==> src/rtl/player_missile.sv <==
// player_missile: single player shot, launched from the ship and stepped upward once per frame.
// Optional PLAYER_MISSILE_AUTOFIRE_EN: fire level (not edge) launches from IDLE.
module player_missile #(
  parameter int NUM_ALIENS   = 8,
  parameter int MISSILE_STEP = 4,
  parameter int MISSILE_W    = 3,
  parameter int MISSILE_H    = 6,
  parameter int SHIP_W       = 25,
  parameter int Y_MIN        = 0,
  parameter int PARK_X       = 1000,
  parameter int PARK_Y       = 1000
) (
  input  logic                  frame_clk,
  input  logic                  Reset_n,
  input  logic                  fire,
  input  logic [9:0]            ShipX,
  input  logic [9:0]            ShipY,
  input  logic [NUM_ALIENS-1:0] hit_vec,
  output logic [9:0]            PlayerMissileX,
  output logic [9:0]            PlayerMissileY,
  output logic [9:0]            PlayerMissileS,
  output logic                  active,
  output logic [7:0]            shots,
  output logic [7:0]            hits
);
  typedef enum logic [1:0] {IDLE, LAUNCH, FLY, RETIRE} state_t;
  localparam logic [9:0] X_OFF = 10'(SHIP_W / 2 - 1);
  localparam logic [9:0] Y_LIM = 10'(Y_MIN + MISSILE_STEP);
  localparam logic [9:0] PX    = 10'(PARK_X);
  localparam logic [9:0] PY    = 10'(PARK_Y);
  state_t state, state_nx;
  logic [9:0] x_nx, y_nx;
  logic [7:0] shots_nx, hits_nx;
  logic fire_prev, fire_req, any_hit;
  logic [NUM_ALIENS-1:0] hit_prev;
`ifdef PLAYER_MISSILE_AUTOFIRE_EN
  assign fire_req = fire;
`else
  assign fire_req = fire & ~fire_prev;
`endif
  // only rising hit bits count; a cleared alien flag is not an event
  assign any_hit = |(hit_vec & ~hit_prev);
  assign PlayerMissileS = 10'(MISSILE_W);
  always_comb begin
    state_nx = state;
    x_nx = PlayerMissileX;
    y_nx = PlayerMissileY;
    shots_nx = shots;
    hits_nx = hits;
    unique case (state)
      IDLE: begin
        x_nx = PX;
        y_nx = PY;
        state_nx = fire_req ? LAUNCH : IDLE;
      end
      LAUNCH: begin
        x_nx = ShipX + X_OFF;
        y_nx = ShipY - 10'(MISSILE_H);
        shots_nx = shots + {7'd0, shots != 8'hFF};
        state_nx = FLY;
      end
      FLY: begin
        if (any_hit || PlayerMissileY < Y_LIM) begin
          x_nx = PX;
          y_nx = PY;
          state_nx = RETIRE;
          hits_nx = any_hit ? hits + {7'd0, hits != 8'hFF} : hits;
        end else
          y_nx = PlayerMissileY - 10'(MISSILE_STEP);
      end
      RETIRE: begin
        x_nx = PX;
        y_nx = PY;
        state_nx = IDLE;
      end
    endcase
  end
  always_ff @(posedge frame_clk or negedge Reset_n) begin
    if (!Reset_n) begin
      state <= IDLE;
      PlayerMissileX <= PX;
      PlayerMissileY <= PY;
      active <= 1'b0;
      shots <= 8'd0;
      hits <= 8'd0;
      fire_prev <= 1'b0;
      hit_prev <= '0;
    end else begin
      state <= state_nx;
      PlayerMissileX <= x_nx;
      PlayerMissileY <= y_nx;
      active <= state_nx == LAUNCH || state_nx == FLY;
      shots <= shots_nx;
      hits <= hits_nx;
      fire_prev <= fire;
      hit_prev <= hit_vec;
    end
  end
endmodule
==> config.mk <==
export PLATFORM = ihp-sg13g2
export DESIGN_NAME = player_missile
export DESIGN_NICKNAME = d
export VERILOG_FILES = /design/src/rtl/player_missile.sv
export SDC_FILE = /design/constraint.sdc
export NUM_CORES = 1
export LEC_CHECK = 0
export ABC_AREA = 1
export BUFFER_PORTS_ARGS = -buffer_cell sg13g2_buf_2
export CAP_MARGIN = 20
export CORE_MARGIN = 20
export CORE_UTILIZATION = 52
export DETAILED_ROUTE_END_ITERATION = 12
export PLACE_DENSITY = 0.92
export RECOVER_POWER = 100
export SLEW_MARGIN = 20
export SYNTH_ARGS = -nofsm -noshare
export SYNTH_HDL_FRONTEND = slang
export SYNTH_SLANG_ARGS = --single-unit
==> constraint.sdc <==
create_clock -name frame_clk -period 1.2 [get_ports frame_clk]
set_input_delay 0.06 -clock frame_clk [delete_from_list [all_inputs] [get_ports frame_clk]]
set_output_delay 0.06 -clock frame_clk [all_outputs]
set_load 0.01 [all_outputs]
Word-level counts from Yosys, hierarchy flattened
Cells that the tools add are included.
- register bits: 48
- bits of input ports: 31
- output and inout port bits: 47
- logic and storage cells: 39
- $add $sub $neg: 5
- magnitude comparators: 1
- equal/unequal tests: 8
- multiplexer cells: 7
- bitwise logic cells: 4
- reductions and logical operators: 6
- operators by type and width (operator ; number):
    $pmux W10 S3 ; 2
    $mux W10 ; 2
    $sub A10 B3 Y10 const B ; 2
    $add A8 B1 Y8 ; 2
    $ne A8 B8 Y1 const B ; 2
    $add A10 B4 Y10 const B ; 1
    $lt A10 B3 Y1 const B ; 1
    $and A8 B8 Y8 ; 1
    $not A8 Y8 ; 1
    $pmux W2 S4 ; 1
    $reduce_or A8 Y1 ; 1
    $eq A2 B2 Y1 const B ; 3
    $eq A2 B1 Y1 const B ; 2
    $reduce_and A3 Y1 ; 1
    $logic_not A2 Y1 ; 1
    $logic_or A1 B1 Y1 ; 2
    $mux W2 ; 1
    $ne A2 B2 Y1 const B ; 1
    $reduce_or A2 Y1 ; 1
    $and A1 B1 Y1 ; 1
    $mux W1 ; 1
    $not A1 Y1 ; 1

Longest topological paths before layout
Gate-level depths: netlist (run 1).
- depth in word-level cells: 8
- gate-level depth with buffers: 11
- mapped depth without buffers: 10

Worst setup path after synthesis (run 1)
No wires, ideal clock.
- path type: register -> register
- start point: register PlayerMissileY[2]
- end point: register PlayerMissileY[4]
- setup time: 126 ps
- data arrival time: 941 ps
- required time: 1074 ps
- path slack: 133 ps
- cell stages (with the launch flop): 12
- path buffers: 1
- period minus slack after synthesis: 1067 ps
- cells stage by stage: dfrbpq_1 > inv_4 > nand2_2 > nor2_2 > nand3_1 > nor2_2 > nand2_2 > nor2_2 > nor2b_2 > buf_8 > o21ai_1 > o21ai_1
- cells in the longest elaborated chain, start to end: 4
- elaborated cells on any way between the ends: 5
- those cells by class: 1 x add/sub; 1 x order compare; 2 x mux; 1 x reduce/logical
- ends and longest elaborated chain (item ; line ; text):
    start: declaration ; 20 ; output logic [9:0] PlayerMissileY,
    start signal: assignment ; 91 ; PlayerMissileY <= y_nx;
    $lt A10 B3 Y1 ; 63 ; if (any_hit || PlayerMissileY < Y_LIM) begin
    $logic_or A1 B1 Y1 ; 63 ;
    $mux W10 * ; 63 ;
    $pmux W10 S3 * ; 50 ; unique case (state)
    net y_nx[4] ; 32 ; logic [9:0] x_nx, y_nx;
The timed path passes the listed nets; every way through them passes the cells marked *.
A chain may end at the register's enable or synchronous reset.

Final worst setup path (run 1)
- start point: register hit_prev[0]
- end point: register PlayerMissileY[0]
- cells in the longest elaborated chain, start to end: 6
- ends and longest elaborated chain (item ; line ; text):
    start: declaration ; 35 ; logic [NUM_ALIENS-1:0] hit_prev;
    start signal: assignment ; 96 ; hit_prev <= hit_vec;
    $not A8 Y8 ; 42 ; assign any_hit = |(hit_vec & ~hit_prev);
    $and A8 B8 Y8 ; 42 ;
    $reduce_or A8 Y1 ; 42 ;
    $logic_or A1 B1 Y1 ; 63 ;
    $mux W10 ; 63 ;
    $pmux W10 S3 ; 50 ;
Every way passes these cells.

==> flow_summary.ini, run 1 <==
[placement]
gp_congestion = 0.511
dpl.cell_count = 346
dpl_cell_area_um2 = 4900
dp_hpwl_um = 6650
port_buffers = 67

[clocking]
path_clk_slew_ns = 0.04
cts.path.max_buffers = 2
numCtsBuffers = 9
cts_tree = built
cts.sinks = 48
cts_max_level = 3
insertion_delay_ns = 0.23
clockRootBuffer = buf_4

[final_layout]
fill_cells = 388
drive_gt1_share_pct = 23.4
final_area_um2 = 5350
layout_common_cells = buf_2, buf_1, dfrbpq_1
diodes = 0
num-nets-final = 417
fin_util_pct = 68.9
layout_commonest_cell = buf_2
area_growth_pct = 27.8
final_cells = 384

[timing]
drv_slew = 0
setup_viol = 0
clock.fmax_mhz = 888
worst_slew_pin_slew_ns = 0.226
final_hold_viol_count = 0
period_share_pct = 93.9
rsz0062_at_grt = yes
layout_min_cycle_time_ns = 1.13
tns_ns = 0
drv_fanout = 0
max_slew_margin_pct = 91.0
skew_ns = 0.00346

[route]
drc = 0
wl_metal2_um = 5190
wire_per_inst_um = 22.3
routed-wl-metal3_um = 3210
avgViaCountPerCell = 5.15
antenna_left = 0
drt-pass1-iter-count = 4
drt_iter0_drc = 80
wl_metal4_um = 169
via_count = 1978
finalWirelength_um = 8570

[floorplan]
die_w_um = 130
dieHeight_um = 130
die_area_um2 = 16800
num_tap_cells = 0
core_area_um2 = 7760
ios = 78
initial_utilization_pct = 53.9
rows = 23

[grt]
grt_usage_pct = 6.93
grt.overflow.total = 0
first_global_vias = 2001
grt_first_pass_wirelength_um = 13000
antenna_found_initial = 0
grt_max_degree = 9

[critical_path]
crit_path_end_kind = register
startpoint_type = register
critPathRequiredTime_ns = 1.30
arrival_ns = 1.22
crit_path_max_fanout = 4
critPathKind = reg2reg

[synthesis]
ys_seq_elements = 48
synth_top_cell_by_area = dfrbpq_1
seq_area_frac_synth_pct = 56.2
ys_top_cells_by_area = dfrbpq_1, nand2_1, o21ai_1, inv_1, nand3_1
ys_types = 27
synthesis.instances = 265
syn-cell-area_um2 = 4190
postSynthAreaPerCell_um2 = 15.8
ys_warn_count = 1
synth_top_area_share_pct = 56.2

[min_path]
min_path_type = in2reg

[power_and_ir_drop]
leakage_uw = 0.181
vdd_drop_max_mv = 6.66
power.density_nw_per_um2 = 878
p_total_uw = 4700

[run]
drv_cap = 0

[status]
outcome = complete, no violations
-- registers in the layout, indices dropped and copies added, names as in the netlist --
register,flops
PlayerMissileX,10
hit_prev,8
fire_prev,1
hits,8
active,1
shots,8
state,2
PlayerMissileY,10
-- critical path, cell delays in order (launching register included) --
cell      delay (ns)
dfrbpq_1        0.18
nand2b_1        0.07
nand2_1         0.05
nor3_1          0.11
nand2_2         0.08
nor2_2          0.07
nor2b_2         0.18
buf_2           0.14
nand2_1         0.06
o21ai_1         0.04
-- final cells by class --
cell class | instances | area (um2) | share of cell area (%)
Tie cell | 10 | 72.6 | 1.36
Clock buffer | 9 | 131 | 2.44
Timing Repair Buffer | 115 | 1050 | 19.6
Inverter | 43 | 245 | 4.58
Sequential cell | 48 | 2360 | 44.0
Multi-Input combinational cell | 159 | 1500 | 28.0
-- routing by layer --
| metal | vias to the layer above | global-route usage (%) | share of wire (%) |
|---|---|---|---|
| Metal3 | 32 | 9.20 | 37 |
| Metal4 | 0 | 0 | 2.0 |
| Metal1 | 1092 | - | - |
| Metal5 | - | 0 | 0 |
| Metal2 | 854 | 20.0 | 61 |
-- synthesized netlist by cell type --
cell type	number
a21o_1	1
a21oi_1	11
and2_1	1
buf_1	12
buf_8	1
dfrbpq_1	48
inv_1	39
inv_2	3
inv_4	1
mux2_1	1
nand2_1	40
nand2_2	3
nand2b_1	6
nand3_1	14
nand3b_1	1
nand4_1	3
nor2_1	17
nor2_2	6
nor2b_1	7
nor2b_2	2
nor3_1	5
nor3_2	2
o21ai_1	27
tiehi	1
tielo	1
xnor2_1	5
xor2_1	7
-- cell families (layout without fill, tap and decap cells) --
group,after synthesis,in the layout,share of synthesized area (%)
flops,48,48,56.2
simple gates,107,107,21.8
buf+inv,56,167,8.50
mux,1,1,0.433
compound gates,39,39,8.54
xor+xnor,12,12,4.16
other cells,2,10,0.347
-- stage by stage --
| step | hold slack (ns) | setup WS (ns) |
|---|---|---|
| global placement | 0.158 | 0.0964 |
| finish | 0.0159 | 0.0735 |
| detailed placement | 0.158 | -0.0218 |
| CTS | 0.00759 | 0.0371 |
| floorplan | 0.0922 | 0.133 |
| global route | 0.0145 | -0.0270 |
-- what timing repair did --
| item | in CTS | in global routing |
|---|---|---|
| setup buffers | 2 | 16 |
| endpoints found under the setup margin | 2 | 20 |
| resized for setup | 0 | 10 |
| endpoints found under the hold margin | 11 | 0 |
| pin swaps | 0 | 6 |
| hold buffers | 11 | 0 |
-- where the power goes --
part	internal [uW]	switching, uW
Sequential	2740	184
Clock	276	325
Combinational	512	664
Total	3530	1170
-- path summary, 6_finish.rpt --
check,slack [ns],endpoint,depth (start not counted),start
min in group asynchronous,0.13,PlayerMissileX[2],1,Reset_n
worst max-delay path,0.07,PlayerMissileY[0],9,hit_prev[0]
worst max register to register,0.07,PlayerMissileY[0],9,hit_prev[0]
worst min register to register,0.29,shots[2],1,shots[2]
max in group asynchronous,0.63,hit_prev[6],3,Reset_n
worst min-delay path,0.02,PlayerMissileY[0],3,ShipY[0]
(Power assumes the default switching activity.)
==> inputs of run 2 (changes only) <==
- ABC_AREA: 1 -> default
- GPL_ROUTABILITY_DRIVEN: default -> 0
==> run 2 against run 1 <==
  * Die area hardly changed
  * Largest cell class unchanged
  * Clock skew up 0.0011 ns
  * Critical path depth fell by 2
  * Clock-buffer cell count is the same
  * Synthesized cell count decreased by 11%
  * Sequential share of layout area rose by 1.2 points
  * Combinational power shrank 12%
  * Clock power is 1% lower
  * Via count decreased by 2.9%
  * Sequential power barely moved
  * Global-route usage is 0.11 points lower
  * Flip-flop and latch count stayed put
==> flow_summary.ini, run 2 <==
[status]
outcome = complete, no violations

[timing]
max_slew_margin_pct = 91.1
worst_slew_pin_slew_ns = 0.224
drv_fanout = 0
layout_min_cycle_time_ns = 1.13
tns_ns = 0
period_share_pct = 94.4
final_hold_viol_count = 0
skew_ns = 0.00459
clock.fmax_mhz = 883
drv_slew = 0
rsz0062_at_grt = no
setup_viol = 0

[critical_path]
path_cells = nand2b_1 > nand4_1 > buf_2 > nor4_2 > buf_4 > nand2_1 > o21ai_1
arrival_ns = 1.22
crit_path_max_fanout = 8
worst-path-buf-inv = 2
r2r_slack_ns = 0.07
slowest_delay_ns = 0.23
crit_slowest_cell = nor4_2
crit_family = simple AND/OR/NAND/NOR gates
critPathRequiredTime_ns = 1.29
crit_path_end_kind = register
critPathKind = reg2reg
startpoint_type = register

[floorplan]
core_area_um2 = 7760
die_area_um2 = 16800
initial_utilization_pct = 54.0
rows = 23
ios = 78
die_w_um = 130
num_tap_cells = 0
dieHeight_um = 130

[clocking]
insertion_delay_ns = 0.23
cts_max_level = 3
path_clk_slew_ns = 0.05
numCtsBuffers = 9
cts_tree = built
cts.path.max_buffers = 2
cts.sinks = 48
clockRootBuffer = buf_4

[power_and_ir_drop]
comb_power_share_pct = 22.9
swShare_pct = 24.0
clkPwrFrac_pct = 13.1
intPower_uw = 3450
power.switching_uw = 1090
pwr-share-seq_pct = 64.0
vdd_drop_max_mv = 7.01
leakage_uw = 0.186
power.density_nw_per_um2 = 872
p_total_uw = 4540

[final_layout]
top_regs = PlayerMissileX x10, PlayerMissileY x10
layout_common_cells = buf_1, dfrbpq_1, o21ai_1
final_area_um2 = 5210
area_growth_pct = 24.3
multiInputGateArea_um2 = 1640
regArea_um2 = 2350
layout_commonest_cell = buf_1
fill_cells = 392
diodes = 0
drive_gt1_share_pct = 11.0
num-nets-final = 379

[synthesis]
seq_area_frac_synth_pct = 56.1
ys_top_cells_by_area = dfrbpq_1, o21ai_1, xnor2_1, nand2b_1, nand2_1
synth_xor_area_share_pct = 7.62
postSynthAreaPerCell_um2 = 17.7
synth_top_area_share_pct = 56.1
ys_warn_count = 1
synth.most_common_cell = dfrbpq_1
yosys.area_share.simple_pct = 22.1
synth_compound_area_share_pct = 8.23
ys_top_cells_by_count = dfrbpq_1, o21ai_1, nand2_1, inv_1, nand2b_1
synth_comb_area_leader = simple AND/OR/NAND/NOR gates
syn-cell-area_um2 = 4190
synthesis.instances = 237
ys_types = 29
synth_top_cell_by_area = dfrbpq_1
synth_mux_area_share_pct = 0.866
ys_seq_elements = 48
synth-main-ff-cell = dfrbpq_1

[placement]
dpl_cell_area_um2 = 4950
port_buffers = 67
dp_hpwl_um = 6750

[grt]
antenna_found_initial = 0
grt.overflow.total = 0
grt_usage_pct = 6.82
grt_first_pass_wirelength_um = 12800
first_global_vias = 1976
grt_max_degree = 9

[route]
routed-wl-metal3_um = 3530
drc = 0
wire_per_inst_um = 24.4
wl_metal4_um = 73
drt_iter0_drc = 122
drt-pass1-iter-count = 4
avgViaCountPerCell = 5.55
antenna_left = 0
via_count = 1921
top_layer = Metal4
wl_metal2_um = 4840
finalWirelength_um = 8440

[run]
drv_cap = 0

[min_path]
min_path_type = in2reg
## run 2: cell types whose count changed after synthesis, sizes merged, moves of 6 or more
cell	change
nand2	-25
nand3	-6
nand4	+8
xnor2	+10
and3	+6
nand2b	+10
inv	-26
nor2	-17
and2	+7
## run 2: cell type report
type                            instances  area share [%]
Sequential cell                        48            45.2
Multi-Input combinational cell        156            31.5
Timing Repair Buffer                  106            17.7
Clock buffer                            9            2.51
Inverter                               17            1.78
Tie cell                               10            1.39
## run 2: stage by stage
stage	worst slack, ns	util [%]	std cells	hold slack [ns]
floorplan	0.134	-	245	0.0922
CTS	0.000324	67.6	343	0.00626
global placement	0.0706	63.8	324	0.159
finish	0.0678	67.1	346	0.0544
global route	0.00291	67.1	346	0.0384
detailed placement	0.0138	63.8	324	0.160
## run 2: routing by layer
layer / global-route usage, % / vias to the layer above
Metal5: 0 / -
Metal4: 0.0554 / 0
Metal3: 10.1 / 23
Metal2: 18.2 / 865
Metal1: - / 1033
## run 2: cell families (layout without fill, tap and decap cells)
group,count (synthesis),count (layout)
AOI/OAI and AO/OA,36,36
other,2,10
muxes,2,2
buffers and inverters,31,132
DFF,48,48
xor gates and xnor gates,22,22
and+or+nand+nor,96,96
## run 2: what timing repair did
action | in CTS | in global routing
hold buffers | 10 | 1
pin swaps | 1 | 2
setup endpoints to repair | 1 | 20
hold endpoints to repair | 10 | 1
setup buffers | 0 | 2
gates resized for setup | 0 | 3
## run 2: final timing paths
check | to | startpoint | cells after the start
max reg2reg | PlayerMissileY[1] | hit_prev[2] | 7
max | PlayerMissileY[1] | hit_prev[2] | 7
min reg2reg | PlayerMissileX[0] | PlayerMissileX[0] | 2
min | PlayerMissileY[0] | ShipY[0] | 3
min in group asynchronous | PlayerMissileX[2] | Reset_n | 1
max in group asynchronous | hit_prev[7] | Reset_n | 3
## run 2: power groups by stage
stage	clock, uW	sequential, uW	combinational [uW]
detailed placement	0	2940	1110
finish	593	2900	1040
floorplan	0	2980	510
CTS	603	2910	1130
global placement	0	2920	1070
global route	670	2930	1160
## run 2: worst register-to-register path, delay by kind of cell (launching register included)
kind                   cells  stage delay, ns
and+or+nand+nor            4            0.48
AOI/OAI and AO/OA          1            0.04
DFF                        1            0.18
buffers and inverters      2            0.30
==> inputs of run 3 (changes only) <==
- REMOVE_ABC_BUFFERS: default -> 1
==> run 3 against run 2 <==
  * Design area fell by 1.2%
  * Critical path depth fell by 2
  * Combinational power fell by 4%
  * Critical path type unchanged
  * Cell count fell by 1.4%
  * Maximum frequency fell by 0.47%
  * Largest cell class unchanged
==> flow_summary.ini, run 3 (synthesized netlist as in run 2, its figures left out) <==
[timing]
setup_viol = 0
skew_ns = 0.00469
layout_min_cycle_time_ns = 1.14
clock.fmax_mhz = 879
max_slew_margin_pct = 88.1
holdWs_ns = 0.0173
drv_slew = 0
worst_slew_pin_slew_ns = 0.298
period_share_pct = 94.8
drv_fanout = 0
final_hold_viol_count = 0

[floorplan]
die_w_um = 130
initial_utilization_pct = 54.0
core_area_um2 = 7760
num_tap_cells = 0
rows = 23
dieHeight_um = 130
die_area_um2 = 16800
ios = 78

[grt]
grt_first_pass_wirelength_um = 12900
first_global_vias = 1975
grt.overflow.total = 0
antenna_found_initial = 0
grt_max_degree = 9
grt_usage_pct = 6.78

[clocking]
cts_max_level = 3
path_clk_slew_ns = 0.04
numCtsBuffers = 9
clockRootBuffer = buf_4
cts.path.max_buffers = 2
insertion_delay_ns = 0.22
cts_tree = built
cts.sinks = 48

[final_layout]
fill_cells = 381
num-nets-final = 374
area_growth_pct = 22.8
final_area_um2 = 5140
regArea_um2 = 2350
fin_util_pct = 66.3
multiInputGateArea_um2 = 1630
drive_gt1_share_pct = 10.9
layout_commonest_cell = buf_1
top_regs = PlayerMissileX x10, PlayerMissileY x10
layout_common_cells = buf_1, dfrbpq_1, o21ai_1, buf_2, nand2_1
diodes = 0
final_cells = 341

[route]
drt-pass1-iter-count = 4
drc = 0
antenna_left = 0
via_count = 1918
finalWirelength_um = 8380
avgViaCountPerCell = 5.62
wl_metal2_um = 4800
top_layer = Metal4
wire_per_inst_um = 24.6
drt_iter0_drc = 113
wl_metal4_um = 170
routed-wl-metal3_um = 3410

[critical_path]
crit_family = simple AND/OR/NAND/NOR gates
startpoint_type = register
arrival_ns = 1.25
r2r_slack_ns = 0.06
r2r-end = shots[6]
worst-path-buf-inv = 0
path_cells = nor2b_2 > and2_1 > and4_1 > nand3_1 > mux2_1
r2r-start = state[0]
worstRegToRegCells = 5
crit_path_end_kind = register
slowest_delay_ns = 0.24
crit_slowest_cell = and4_1
critPathKind = reg2reg
crit_path_max_fanout = 5
critPathRequiredTime_ns = 1.31

[min_path]
min_to = PlayerMissileX[0]
min_path_type = in2reg
min_from = ShipX[0]
hold_path_depth = 2

[power_and_ir_drop]
vdd_drop_max_mv = 8.41
leakage_uw = 0.193
power.density_nw_per_um2 = 880

[placement]
dp_hpwl_um = 6730
dpl_cell_area_um2 = 4910
port_buffers = 67
dpl.cell_count = 319

[status]
outcome = complete, no violations

[run]
drv_cap = 0
[run 3: worst max-delay path by stage]
| stage | end | slack [ns] | cells after the start | start |
|---|---|---|---|---|
| after global routing | PlayerMissileY[3] | -0.005 | 7 | hit_prev[3] |
| final | shots[6] | 0.06 | 5 | state[0] |
| after floorplan | shots[6] | 0.08 | 5 | state[0] |
| after detailed placement | hits[0] | 0.03 | 7 | hit_prev[6] |
| after CTS | hits[0] | 0.01 | 7 | hit_prev[4] |
| after global placement | hits[0] | 0.08 | 7 | hit_prev[2] |
[run 3: metrics by stage]
stage	setup slack (ns)	total power, uW	TNS, ns
floorplan	0.0754	3470	0
global placement	0.0756	3970	0
detailed placement	0.0265	4030	0
CTS	0.0103	4620	0
global route	-0.00492	4720	-0.00677
finish	0.0624	4530	0
[run 3: final cells by class]
type	count	share of cell area, %
multi-input cells	156	31.6
repair buffers	101	16.9
inverters	17	1.80
clock buffers	9	2.54
flip-flops and latches	48	45.7
tie cells	10	1.41
[run 3: layer usage]
| metal | track usage, % | vias up |
|---|---|---|
| Metal4 | 0 | 0 |
| Metal5 | 0 | - |
| Metal3 | 9.53 | 41 |
| Metal2 | 18.9 | 852 |
| Metal1 | - | 1025 |
[run 3: what timing repair did]
item                                    4_1_cts  5_1_grt
pin swaps                                     1        3
gates resized for setup                       0        3
setup buffers                                 1        2
endpoints found under the hold margin        10        0
endpoints found under the setup margin        1        9
hold buffers                                 10        0
[run 3: where the power goes]
group	total, uW	internal [uW]	switching (uW)
logic	998	438	560
clock network	593	275	318
registers	2940	2720	215
total	4530	3440	1090
